[config.mk]
export PLATFORM = asap7
export DESIGN_NAME = switch_logic_sequencer_flat
export DESIGN_NICKNAME = d
export VERILOG_FILES = /design/src/rtl/switch_logic_sequencer_if.sv /design/src/rtl/switch_logic_sequencer.sv /design/src/flat_wrapper.sv
export SDC_FILE = /design/constraint.sdc
export NUM_CORES = 1
export LEC_CHECK = 0
export BUFFER_PORTS_ARGS = -buffer_cell BUFx2_ASAP7_75t_R
export CORE_UTILIZATION = 40
export CORNER = BC
export CTS_CLUSTER_DIAMETER = 50
export DETAILED_ROUTE_END_ITERATION = 16
export PLACE_DENSITY_LB_ADDON = 0.25
export SETUP_SLACK_MARGIN = 5.0
export SYNTH_ARGS = -nofsm -noshare
export SYNTH_HDL_FRONTEND = slang
export SYNTH_SLANG_ARGS = --single-unit
[constraint.sdc]
# times in ps, capacitances in fF
create_clock -name i_Clk -period 200 [get_ports i_Clk]
set_input_delay 60 -clock i_Clk [delete_from_list [all_inputs] [get_ports i_Clk]]
set_output_delay 60 -clock i_Clk [all_outputs]
set_load 2 [all_outputs]
[src/rtl/switch_logic_sequencer_if.sv]
// Switch/LED bundle for switch_logic_sequencer: raw switches in, pair-logic LEDs and mode out.
interface switch_logic_sequencer_if;
  logic [3:0] i_Switch;
  logic [3:0] o_LED;
  logic [1:0] o_Mode;

  modport master (output i_Switch, input o_LED, input o_Mode);
  modport slave  (input i_Switch, output o_LED, output o_Mode);
endinterface

[src/rtl/switch_logic_sequencer.sv]
// Debounced 4-switch pair-logic LED driver with a chord-stepped AND/OR/XOR/NAND mode.
// Define SEQ_AUTO_CYCLE_EN to also step the mode every AUTO_PERIOD cycles.
module switch_logic_sequencer #(
  parameter int DEBOUNCE_LIMIT = 250000,
  parameter int AUTO_PERIOD    = 25000000
) (
  input  logic                    i_Clk,
  input  logic                    i_Rst_L,
  switch_logic_sequencer_if.slave bus
);
  localparam int DCW = $clog2(DEBOUNCE_LIMIT);

  typedef enum logic [1:0] {MODE_AND, MODE_OR, MODE_XOR, MODE_NAND} mode_e;

  logic [3:0]          sync1_q, sync1_d, sync2_q, sync2_d;
  logic [3:0]          deb_q, deb_d, prev_q, prev_d;
  logic [3:0][DCW-1:0] cnt_q, cnt_d;
  logic [3:0]          led_q, led_d;
  logic [3:0]          lhs, rhs;
  mode_e               mode_q, mode_d;
  logic                chord, step;

  always_comb begin
    sync1_d = bus.i_Switch;
    sync2_d = sync1_q;
    deb_d   = deb_q;
    prev_d  = deb_q;
    cnt_d   = '0;
    for (int i = 0; i < 4; i++) begin
      if (sync2_q[i] != deb_q[i]) begin
        if (cnt_q[i] == DCW'(DEBOUNCE_LIMIT - 1)) deb_d[i] = sync2_q[i];
        else                                      cnt_d[i] = cnt_q[i] + 1'b1;
      end
    end
  end

  // Rising edge into the all-on chord only; holding it does not repeat the step.
  assign chord = (deb_q == 4'b1111) && (prev_q != 4'b1111);

`ifdef SEQ_AUTO_CYCLE_EN
  localparam int ACW = $clog2(AUTO_PERIOD);
  logic [ACW-1:0] auto_q, auto_d;
  logic           expire;

  assign expire = (auto_q == ACW'(AUTO_PERIOD - 1));
  assign step   = chord | expire;
  assign auto_d = step ? '0 : auto_q + 1'b1;
`else
  assign step = chord;
`endif

  always_comb begin
    mode_d = mode_q;
    if (step) begin
      case (mode_q)
        MODE_AND:  mode_d = MODE_OR;
        MODE_OR:   mode_d = MODE_XOR;
        MODE_XOR:  mode_d = MODE_NAND;
        MODE_NAND: mode_d = MODE_AND;
        default:   mode_d = MODE_AND;
      endcase
    end
  end

  // LED n pairs left switch n/2 with right switch 2+n%2.
  assign lhs = {deb_q[1], deb_q[1], deb_q[0], deb_q[0]};
  assign rhs = {deb_q[3], deb_q[2], deb_q[3], deb_q[2]};

  always_comb begin
    led_d = '0;
    case (mode_q)
      MODE_AND:  led_d = lhs & rhs;
      MODE_OR:   led_d = lhs | rhs;
      MODE_XOR:  led_d = lhs ^ rhs;
      MODE_NAND: led_d = ~(lhs & rhs);
      default:   led_d = '0;
    endcase
  end

  always_ff @(posedge i_Clk) begin
    if (!i_Rst_L) begin
      sync1_q <= '0;
      sync2_q <= '0;
      deb_q   <= '0;
      prev_q  <= '0;
      cnt_q   <= '0;
      led_q   <= '0;
      mode_q  <= MODE_AND;
`ifdef SEQ_AUTO_CYCLE_EN
      auto_q  <= '0;
`endif
    end else begin
      sync1_q <= sync1_d;
      sync2_q <= sync2_d;
      deb_q   <= deb_d;
      prev_q  <= prev_d;
      cnt_q   <= cnt_d;
      led_q   <= led_d;
      mode_q  <= mode_d;
`ifdef SEQ_AUTO_CYCLE_EN
      auto_q  <= auto_d;
`endif
    end
  end

  assign bus.o_LED  = led_q;
  assign bus.o_Mode = mode_q;
endmodule

[src/flat_wrapper.sv]
// flat-port wrapper written by rule: the top's interface ports become plain ports
module switch_logic_sequencer_flat 
#(
  parameter int DEBOUNCE_LIMIT = 250000,
  parameter int AUTO_PERIOD    = 25000000
)
  (i_Clk, i_Rst_L, bus_i_Switch, bus_o_LED, bus_o_Mode);
  switch_logic_sequencer_if bus_i ();
  input  logic i_Clk;
  input  logic i_Rst_L;
  input wire logic [$bits(bus_i.i_Switch)-1:0] bus_i_Switch;
  output wire logic [$bits(bus_i.o_LED)-1:0] bus_o_LED;
  output wire logic [$bits(bus_i.o_Mode)-1:0] bus_o_Mode;
  assign bus_i.i_Switch = bus_i_Switch;
  assign bus_o_LED = bus_i.o_LED;
  assign bus_o_Mode = bus_i.o_Mode;
  switch_logic_sequencer #(.DEBOUNCE_LIMIT(DEBOUNCE_LIMIT), .AUTO_PERIOD(AUTO_PERIOD)) u_core (.i_Clk(i_Clk), .i_Rst_L(i_Rst_L), .bus(bus_i));
endmodule
Yosys cells after proc, flatten, opt, wreduce, memory -nomap -nowiden
Index checks and enable logic that the tools add are counted.
Cells by class
  mux-type cells: 2
  add/sub/neg operators: 4
  bitwise gates (word level): 9
  equal/unequal tests: 13
  reduce and logical (&&, ||, !) cells: 10
Operator list (number)
  18-bit by 1-bit adder with 18-bit output, second input constant: 4
  18-bit == test, second input constant: 4
  4-bit one-hot mux with 4 select lines: 1
  3-bit OR reduction: 4
  2-bit one-hot mux with 4 select lines: 1
  2-bit AND reduction: 4
  1-bit NOT: 5
  4-bit bitwise AND: 1
  2-bit == test, second input constant: 2
  4-bit == test, second input constant: 1
  1-bit inequality test: 4
  4-bit inequality test, second input constant: 1
  4-bit NOT: 1
  4-bit bitwise OR: 1
  4-bit bitwise XOR: 1
  2-bit by 1-bit == test with 1-bit output, second input constant: 1
  2-bit zero test: 1
  1-bit logical AND: 1
Storage, ports and cells
  output and inout port bits: 6
  register bits after elaboration: 94

Logic depth before layout (Yosys ltp)
Gate-level depths: netlist of the first run.
  depth in word-level cells: 3
  gate-level depth with buffers: 6

Least setup slack after synthesis of the first run
No wires, ideal clock.
  path type: flip-flop to flip-flop
  from: reg u_core.cnt_q[0] (netlist bit)
  to: reg u_core.cnt_q[8] (netlist bit)
  data arrival time: 186.2 ps
  data required time: 185.0 ps
  cell stages (with the launch flop): 7
  slack: -1.2 ps
  buffers on the path: 2
  period minus slack after synthesis: 201.2 ps
  path through: DFFHQNx1 -> OR5x1 -> BUFx2 -> OR4x1 -> BUFx2 -> XOR2x2 -> AND2x2
Between the ends
  longest elaborated chain between the ends: 2
  elaborated cells on any way between the ends: 3
  those cells by class: add/sub (1); eq/ne (1); reduce/logical (1)
RTL lines
  start, declared: RTL line switch_logic_sequencer.sv:17  | logic [3:0][DCW-1:0] cnt_q, cnt_d;
  start signal, assigned: RTL line switch_logic_sequencer.sv:97  | cnt_q <= cnt_d;
  parallel branches: the longest is 2 deep, another holds 18-bit by 1-bit adder with 18-bit output
Parallel ways; which one is timed is not known.
A chain may end at the register's enable or synchronous reset.

Final worst setup path of the first run
  from: reg u_core.mode_q[0] (netlist: u_core.bus.o_Mode[0])
  to: out bus_o_Mode[0]
RTL lines
  start, declared: RTL line switch_logic_sequencer.sv:20  | mode_e mode_q, mode_d;
  start signal, assigned: RTL line switch_logic_sequencer.sv:99  | mode_q <= mode_d;
  end, declared: RTL line flat_wrapper.sv:13  | output wire logic [$bits(bus_i.o_Mode)-1:0] bus_o_Mode;
No word-level cell between the ends.

==> results_dict.tcl, run 1 <==
set metrics [dict create \
    status "complete, no violations" \
    setup_viol 0 \
    viasPerCell 6.623 \
    finalWirelength_um 977 \
    grt_usage_pct 5.876 \
    grt_pass1_vias 3848 \
    pin_count 12 \
    timing.rr.start "u_core.cnt_q[61]" \
    synthFlopType "DFFHQNx1" \
    synth_seq_cells 94 \
    top_layer "M5" \
    cts_buffer_depth 2 \
    ys_seq_area_share_pct 43.55 \
    final.min_clock_period_ps 191.7 \
    crit_chain "INVx1 -> BUFx2" \
    cts_made_buffers 9 \
    min_from "bus_i_Switch[3]" \
    rrSetupSlack_ps 11 \
    setup_ws_ps 8.325 \
    area_growth_syn_to_layout_pct 12.18 \
    drtAntennaViolNets 0 \
    drt-initial-drc-count 70 \
    drive_gt1_share_pct 32.36 \
    cellLeakagePower_nw 45.37 \
    dpl_cell_area_um2 68.34 \
    synth.avg_cell_area_um2 0.1348 \
    wl_m3_um 469 \
    netlist_area_um2 62.94 \
    synth_most_common_cell "DFFHQNx1" \
    hold_class "input pin to register" \
    grt_pass1_wl_mm 1.639 \
    first_pass_iters 2 \
    place_congestion 0.5097 \
    clk_latency_ps 49 \
    utilization_pct 45.58 \
    slowest_delay_ps 51 \
    fp.dieH_um 14.54 \
    die-area_um2 211.5 \
    dpl.hpwl_um 721.7 \
    p_per_area_nw_per_um2 16480 \
    start_util_pct 40.63 \
    rows 46 \
    slew_violations 0 \
    cts_sinks 94 \
    arrival_ps 132 \
    yosys-top-cells-area "DFFHQNx1, AND3x1, NAND2x1, OR3x1, OR4x1" \
    maxCapViolCount 0 \
    cp_slowest_cell "DFFHQNx2" \
    worst_ep_required_time_ps 140 \
    fmax_mhz 5217 \
    max-slew-margin-rel_pct 85.11 \
    start_kind "register" \
    cts-root-buf "BUFx4" \
    synthTopCellsByCount "DFFHQNx1, AND3x1, INVx1, NAND2x1, OR3x1" \
    grt_overflow 0 \
    holdPathEnd "u_core.sync1_q[3]" \
    yosys_warnings 1 \
    synth_top_area_share_pct 43.55 \
    clock_skew_ps 3.560 \
    route.m4.wl_um 41 \
    tightest_slew_ps 47.65 \
    netlist_instances 467 \
    path_delay_family "flip-flops" \
    path_buf_inv 2 \
    layout_worst_path_cycle_share_pct 95.84 \
    wirelength_m2_um 441 \
    hold_viol 0 \
    avgRoutedWirePerCell_um 1.607 \
    setup_tns_ps 0 \
    syn_nets 473 \
    core-area_um2 154.9 \
    finalInstanceArea_um2 70.61 \
    synth_cell_types 28 \
    r2r-end "u_core.cnt_q[65]" \
    worstPathMaxFanout 5 \
    die_x_um 14.54 \
    vias 4027 \
    yosys.area.top_type "DFFHQNx1" \
    cts_tree "built" \
    reg2reg_depth 5 \
    cts_hold_buf 0 \
    rsz0062_at_grt "no" \
    hold_depth 2 \
    route.detailed.drc 0 \
    io_buffers 11 \
    criticalPathCategory "register to primary output" \
    preCtsSetupSlack_ps 10.09 \
    cts-htree-levels 3 \
    async_reset_ff_share_pct 0 \
    final_nets 517 \
    clk_pin_slew_ps 20 \
    grt_max_degree 15 \
    peakVddDrop_mv 3.897 \
    num_antenna_cells 0 \
    critPathCaptureType "primary output" \
]
## state kept, by name (all words and copies together) (netlist names)
signal             cells
u_core.deb_q           4
u_core.bus.o_LED       4
u_core.bus.o_Mode      2
u_core.sync2_q         4
u_core.sync1_q         4
u_core.prev_q          4
u_core.cnt_q          72
## routing by layer
metal,global-route usage [%],vias to the layer above
M2,13.78,2200
M1,-,1711
M7,0,-
M6,0,0
M3,10.97,97
M4,1.559,19
M5,2.467,0
## worst register-to-register path: stages (launching register included)
cell and delay (ps):
DFFHQNx1 42, OR5x1 37, OR5x1 39, OA21x2 32
BUFx3 24, AND2x4 17
## worst max path at each step
stage | start | to | slack [ps] | cells after the start
5_1_grt | u_core.bus.o_Mode[0] | bus_o_Mode[0] | 4 | 2
4_1_cts | u_core.bus.o_Mode[0] | bus_o_Mode[0] | 2 | 2
2_1_floorplan | u_core.cnt_q[36] | u_core.cnt_q[47] | 3 | 5
6_report | u_core.bus.o_Mode[0] | bus_o_Mode[0] | 8 | 2
3_5_place_dp | u_core.cnt_q[61] | u_core.cnt_q[65] | 10 | 5
3_3_place_gp | u_core.cnt_q[19] | u_core.cnt_q[26] | 12 | 5
## final cells by class
cell class              instances  area, um^2
fillers                       785       84.32
multi-input cells             306       32.05
flip-flops and latches         94       27.48
repair buffers                 55       4.709
well taps                      92       2.683
inverters                      45       1.968
clock buffers                  14       1.575
clock inverters                 2      0.1458
## cells by family (layout without fill, tap and decap cells)
kind of cell	Yosys count	after routing	synth area share, %
xor+xnor	15	15	3.822
simple gates	233	233	34.91
buf+inv	67	116	6.000
compound gates	56	56	11.30
flops	94	94	43.55
fa+ha+maj	2	2	0.4170
## repair_timing
action / 4_1_cts / 5_1_grt
pin swaps: 0 / 0
resized for setup: 2 / 0
setup buffers: 0 / 6
endpoints found under the hold margin: 0 / 0
endpoints found under the setup margin: 2 / 2
## cell usage in the layout, fill, tap and decap left out, drive strengths merged, types with 10 or more instances in the layout
master  netlist  layout
DFFHQN       94      94
OR4          25      25
OR5          14      14
AND3         53      53
OR3          36      36
AND2         22      22
BUF          22      69
NAND2        45      45
XOR2         10      10
OR2          17      17
OAI21        19      19
INV          45      47
OA211        17      17
## through the flow
step,total power [W],instances,hold slack [ps]
floorplan,0.0007563,467,32.84
global placement,0.0007626,586,34.13
detailed placement,0.0007628,586,34.53
CTS,0.001170,602,18.92
global route,0.001189,608,17.61
finish,0.001164,608,20.50
## power by group
group          switching, W  leakage (nW)  internal, W
registers        0.00000257          15.7     0.000707
clock network      0.000241          1.32     0.000189
logic             0.0000125          28.3    0.0000124
total              0.000256          45.4     0.000908
Power figures use the tool's default switching activity.
==> inputs of run 2 (changes only) <==
--- a/config.mk
+++ b/config.mk
@@ -5,9 +5,11 @@
 export SDC_FILE = /design/constraint.sdc
 export NUM_CORES = 1
 export LEC_CHECK = 0
+export ABC_AREA = 0
 export BUFFER_PORTS_ARGS = -buffer_cell BUFx2_ASAP7_75t_R
 export CORE_UTILIZATION = 40
 export CORNER = BC
+export CTS_BUF_LIST = BUFx8_ASAP7_75t_R BUFx16f_ASAP7_75t_R
 export CTS_CLUSTER_DIAMETER = 50
 export DETAILED_ROUTE_END_ITERATION = 16
 export PLACE_DENSITY_LB_ADDON = 0.25
==> results_dict.tcl, run 2 (same netlist as run 1, synthesis figures left out) <==
set metrics [dict create \
    status "complete, no violations" \
    grt_pass1_wl_mm 1.652 \
    cts_buffer_depth 2 \
    preCtsSetupSlack_ps 10.09 \
    setup_viol 0 \
    r2r-end "u_core.cnt_q[65]" \
    max-slew-margin-rel_pct 83.78 \
    grt_overflow 0 \
    drt-initial-drc-count 40 \
    largest_register_ffs 72 \
    cts-root-buf "BUFx8" \
    final_common_cell "DFFHQNx1" \
    cellLeakagePower_nw 44.99 \
    place_congestion 0.5097 \
    setup_tns_ps 0 \
    grt_usage_pct 5.922 \
    post_cts_resize_count 0 \
    final.min_clock_period_ps 190.1 \
    dpl.hpwl_um 721.7 \
    route.detailed.drc 0 \
    drtAntennaViolNets 0 \
    fmax_mhz 5261 \
    seqPwrFrac_pct 56.4 \
    io_buffers 11 \
    peakVddDrop_mv 4.375 \
    crit_chain "OR5x1 -> OR5x1 -> OA21x2 -> BUFx3 -> AND2x4" \
    slowest_delay_ps 40 \
    rsz0062_at_grt "no" \
    hold_viol 0 \
    clk_latency_ps 42 \
    area_growth_syn_to_layout_pct 12.30 \
    power_frac_comb_pct 2.0 \
    avgRoutedWirePerCell_um 1.620 \
    core-area_um2 154.9 \
    setup_ws_ps 9.932 \
    finalInstanceArea_um2 70.68 \
    die-area_um2 211.5 \
    clock_skew_ps 3.010 \
    p_per_area_nw_per_um2 17910 \
    vias 4018 \
    start_util_pct 40.63 \
    cts_made_buffers 9 \
    drive_gt1_share_pct 30.98 \
    rrSetupSlack_ps 10 \
    final_nets 511 \
    cts_hold_buf 0 \
    layout_worst_path_cycle_share_pct 95.03 \
    critPathCaptureType "register" \
    num_antenna_cells 0 \
    top_register "u_core.cnt_q" \
    total_power_w 0.001266 \
    reg2reg_depth 5 \
    die_x_um 14.54 \
    worst_ep_required_time_ps 239 \
    pwr-share-clk_pct 41.6 \
    maxCapViolCount 0 \
    cts_setup_buffers 0 \
    grt_pass1_vias 3851 \
    first_pass_iters 2 \
    cts-htree-levels 3 \
    start_kind "register" \
    p_sw_w 0.0002631 \
    cts_tree "built" \
    crit_end "u_core.cnt_q[65]" \
    finalWirelength_um 975 \
    pin_count 12 \
    swShare_pct 20.79 \
    rows 46 \
    clk_pin_slew_ps 14 \
    cts_sinks 94 \
    slew_violations 0 \
    viasPerCell 6.674 \
    worstPathMaxFanout 11 \
    dpl_cell_area_um2 68.34 \
    arrival_ps 229 \
    critPathMostFrequentCell "OR5x1" \
    crit_start "u_core.cnt_q[61]" \
    timing.rr.start "u_core.cnt_q[61]" \
    grt_max_degree 15 \
    fp.dieH_um 14.54 \
    hold_class "input pin to register" \
    p_int_w 0.001002 \
    mostFrequentLayoutCells "DFFHQNx1, AND3x1, INVx1, NAND2x1, BUFx3" \
    cp_slowest_cell "DFFHQNx1" \
    tightest_slew_ps 51.92 \
    criticalPathCategory "register to register" \
]
==> run 2: cell type report <==
class,instances,area [um^2]
multi-input cells,306,32.05
flip-flops and latches,94,27.45
well taps,92,2.683
inverters,45,1.968
clock buffers,12,2.100
fillers,779,84.24
clock inverters,4,0.2479
repair buffers,49,4.184
==> run 2: power groups by stage <==
stage	registers [W]	clock network, W	logic (W)
2_1_floorplan	0.000738	0	0.0000184
3_3_place_gp	0.000738	0	0.0000248
5_1_grt	0.000714	0.000553	0.0000261
3_5_place_dp	0.000738	0	0.0000250
6_report	0.000714	0.000527	0.0000248
4_1_cts	0.000715	0.000532	0.0000251
==> run 2: per-stage QoR <==
| stage | std cells | utilization [%] | hold slack [ps] |
|---|---|---|---|
| final | 602 | 45.62 | 28.84 |
| after global routing | 602 | 45.62 | 26.78 |
| after CTS | 602 | 45.62 | 27.92 |
| after detailed placement | 586 | 44.11 | 34.53 |
| after global placement | 586 | 44.11 | 34.13 |
| after floorplan | 467 | - | 32.84 |
==> run 2: worst max-delay path, delay by kind of cell, from the launching register on <==
family | cells | cell delay (ps)
compound gates | 1 | 31
flops | 1 | 40
simple gates | 3 | 91
buf+inv | 1 | 23
==> run 2: how the worst min path moves through the flow <==
stage / start / endpoint / slack [ps] / depth (start not counted)
4_1_cts: bus_i_Switch[3] / u_core.sync1_q[3] / 28 / 2
3_5_place_dp: u_core.sync1_q[1] / u_core.sync2_q[1] / 35 / 1
5_1_grt: bus_i_Switch[1] / u_core.sync1_q[1] / 27 / 2
6_report: bus_i_Switch[3] / u_core.sync1_q[3] / 29 / 2
2_1_floorplan: u_core.sync1_q[0] / u_core.sync2_q[0] / 33 / 1
3_3_place_gp: u_core.sync1_q[0] / u_core.sync2_q[0] / 34 / 1
==> run 2: routing by layer <==
metal | up-vias | GRT usage (%) | wire length [um]
M1 | 1699 | - | -
M2 | 2197 | 13.89 | 436
M3 | 106 | 11.04 | 470
M4 | 16 | 1.615 | 42
M5 | 0 | 2.467 | 26
M6 | 0 | 0 | 0
M7 | - | 0 | 0
==> inputs of run 3 (changes only) <==
--- a/config.mk
+++ b/config.mk
@@ -13,6 +13,7 @@
 export CTS_CLUSTER_DIAMETER = 50
 export DETAILED_ROUTE_END_ITERATION = 16
 export PLACE_DENSITY_LB_ADDON = 0.25
+export RECOVER_POWER = 50
 export SETUP_SLACK_MARGIN = 5.0
 export SYNTH_ARGS = -nofsm -noshare
 export SYNTH_HDL_FRONTEND = slang
==> results_dict.tcl, run 3 (same netlist as run 1, synthesis figures left out) <==
set metrics [dict create \
    status "complete, no violations" \
    layout_worst_path_cycle_share_pct 95.00 \
    hold_depth 2 \
    timing.rr.start "u_core.cnt_q[61]" \
    setup_tns_ps 0 \
    largest_register_ffs 72 \
    core-area_um2 154.9 \
    avgRoutedWirePerCell_um 1.623 \
    grt_pass1_wl_mm 1.652 \
    area_growth_syn_to_layout_pct 12.09 \
    p_int_w 0.001002 \
    worstPathMaxFanout 11 \
    grt_pass1_vias 3851 \
    final.min_clock_period_ps 190.0 \
    cts_hold_buf 0 \
    total_power_w 0.001265 \
    rrSetupSlack_ps 10 \
    rsz0062_at_grt "no" \
    num_antenna_cells 0 \
    cts-root-buf "BUFx8" \
    die_x_um 14.54 \
    clk_pin_slew_ps 14 \
    slew_violations 0 \
    setup_ws_ps 10.01 \
    criticalPathCategory "register to register" \
    preCtsSetupSlack_ps 10.09 \
    vias 4016 \
    place_congestion 0.5097 \
    pin_count 12 \
    cts_made_buffers 9 \
    p_per_area_nw_per_um2 17930 \
    reg2reg_depth 5 \
    seqPwrFrac_pct 56.5 \
    power_frac_comb_pct 1.9 \
    min_from "bus_i_Switch[3]" \
    route.detailed.drc 0 \
    cts_sinks 94 \
    clk_latency_ps 42 \
    hold_viol 0 \
    viasPerCell 6.671 \
    dpl.cell_count 586 \
    grt_max_degree 15 \
    fp.dieH_um 14.54 \
    io_buffers 11 \
    final_common_cell "DFFHQNx1" \
    die-area_um2 211.5 \
    cts-htree-levels 3 \
    pwr-share-clk_pct 41.6 \
    clock_skew_ps 2.865 \
    holdPathEnd "u_core.sync1_q[3]" \
    swShare_pct 20.78 \
    rows 46 \
    hold_class "input pin to register" \
    post_cts_resize_count 0 \
    top_register "u_core.cnt_q" \
    worst_ep_required_time_ps 239 \
    instances_no_fill 602 \
    multiInputGateArea_um2 32.05 \
    arrival_ps 229 \
    drive_gt1_share_pct 30.98 \
    nFillCells 785 \
    critPathCaptureType "register" \
    final_nets 511 \
    mostFrequentLayoutCells "DFFHQNx1, AND3x1, INVx1, NAND2x1, OR3x1" \
    grt_usage_pct 5.922 \
    start_util_pct 40.63 \
    tightest_slew_ps 51.79 \
    max-slew-margin-rel_pct 83.82 \
    setup_viol 0 \
    drtAntennaViolNets 0 \
    drt-initial-drc-count 40 \
    finalWirelength_um 977 \
    first_pass_iters 3 \
    seq_area_um2 27.45 \
    cts_buffer_depth 2 \
    r2r-end "u_core.cnt_q[65]" \
    cts_setup_buffers 0 \
    cts_tree "built" \
    start_kind "register" \
    fmax_mhz 5263 \
    grt_overflow 0 \
    maxCapViolCount 0 \
    dpl.hpwl_um 721.7 \
    cellLeakagePower_nw 44.58 \
    peakVddDrop_mv 4.448 \
    p_sw_w 0.0002628 \
]
[run 3: layout make-up]
| type | instances | share of cell area [%] |
|---|---|---|
| clock inverter | 4 | 0.3513 |
| inverter | 45 | 2.790 |
| sequential | 94 | 38.91 |
| clock buffer | 12 | 2.976 |
| tap | 92 | 3.802 |
| timing repair buffer | 49 | 5.745 |
| multi-input combinational | 306 | 45.42 |
[run 3: per-stage QoR]
stage	util, %	instance area (um^2)	hold slack (ps)
2_1_floorplan	-	63.29	32.84
3_3_place_gp	44.11	68.34	34.13
3_5_place_dp	44.11	68.34	34.53
4_1_cts	45.62	70.68	27.92
5_1_grt	45.54	70.55	26.78
6_report	45.54	70.55	28.84
[run 3: worst max path at each step]
stage,start,end,slack [ps],cells past startpoint
2_1_floorplan,u_core.cnt_q[36],u_core.cnt_q[47],3,5
5_1_grt,u_core.cnt_q[61],u_core.cnt_q[65],5,5
4_1_cts,u_core.cnt_q[61],u_core.cnt_q[65],8,5
6_report,u_core.cnt_q[61],u_core.cnt_q[65],10,5
3_5_place_dp,u_core.cnt_q[61],u_core.cnt_q[65],10,5
3_3_place_gp,u_core.cnt_q[19],u_core.cnt_q[26],12,5
[run 3: metal layers]
layer / share of wire [%] / up-vias / global-route usage [%] / wire, um
M2: 45 / 2210 / 13.89 / 442
M5: 2.7 / 0 / 2.467 / 26
M4: 3.8 / 16 / 1.615 / 37
M7: 0 / - / 0 / 0
M6: 0 / 0 / 0 / 0
M3: 48 / 91 / 11.04 / 470
M1: - / 1699 / - / -
[run 3: power groups by stage]
stage	clock, W	sequential [W]	combinational (W)
global placement	0	0.000738	0.0000248
CTS	0.000532	0.000715	0.0000251
floorplan	0	0.000738	0.0000184
finish	0.000526	0.000714	0.0000244
global route	0.000553	0.000714	0.0000256
detailed placement	0	0.000738	0.0000250
[run 3: worst max-delay path, cell delays in order, from the launching register on]
cell and delay, ps:
DFFHQNx1 40, OR5x1 37, OR5x1 39, OA21x2 31, BUFx3 23, AND2x4 16
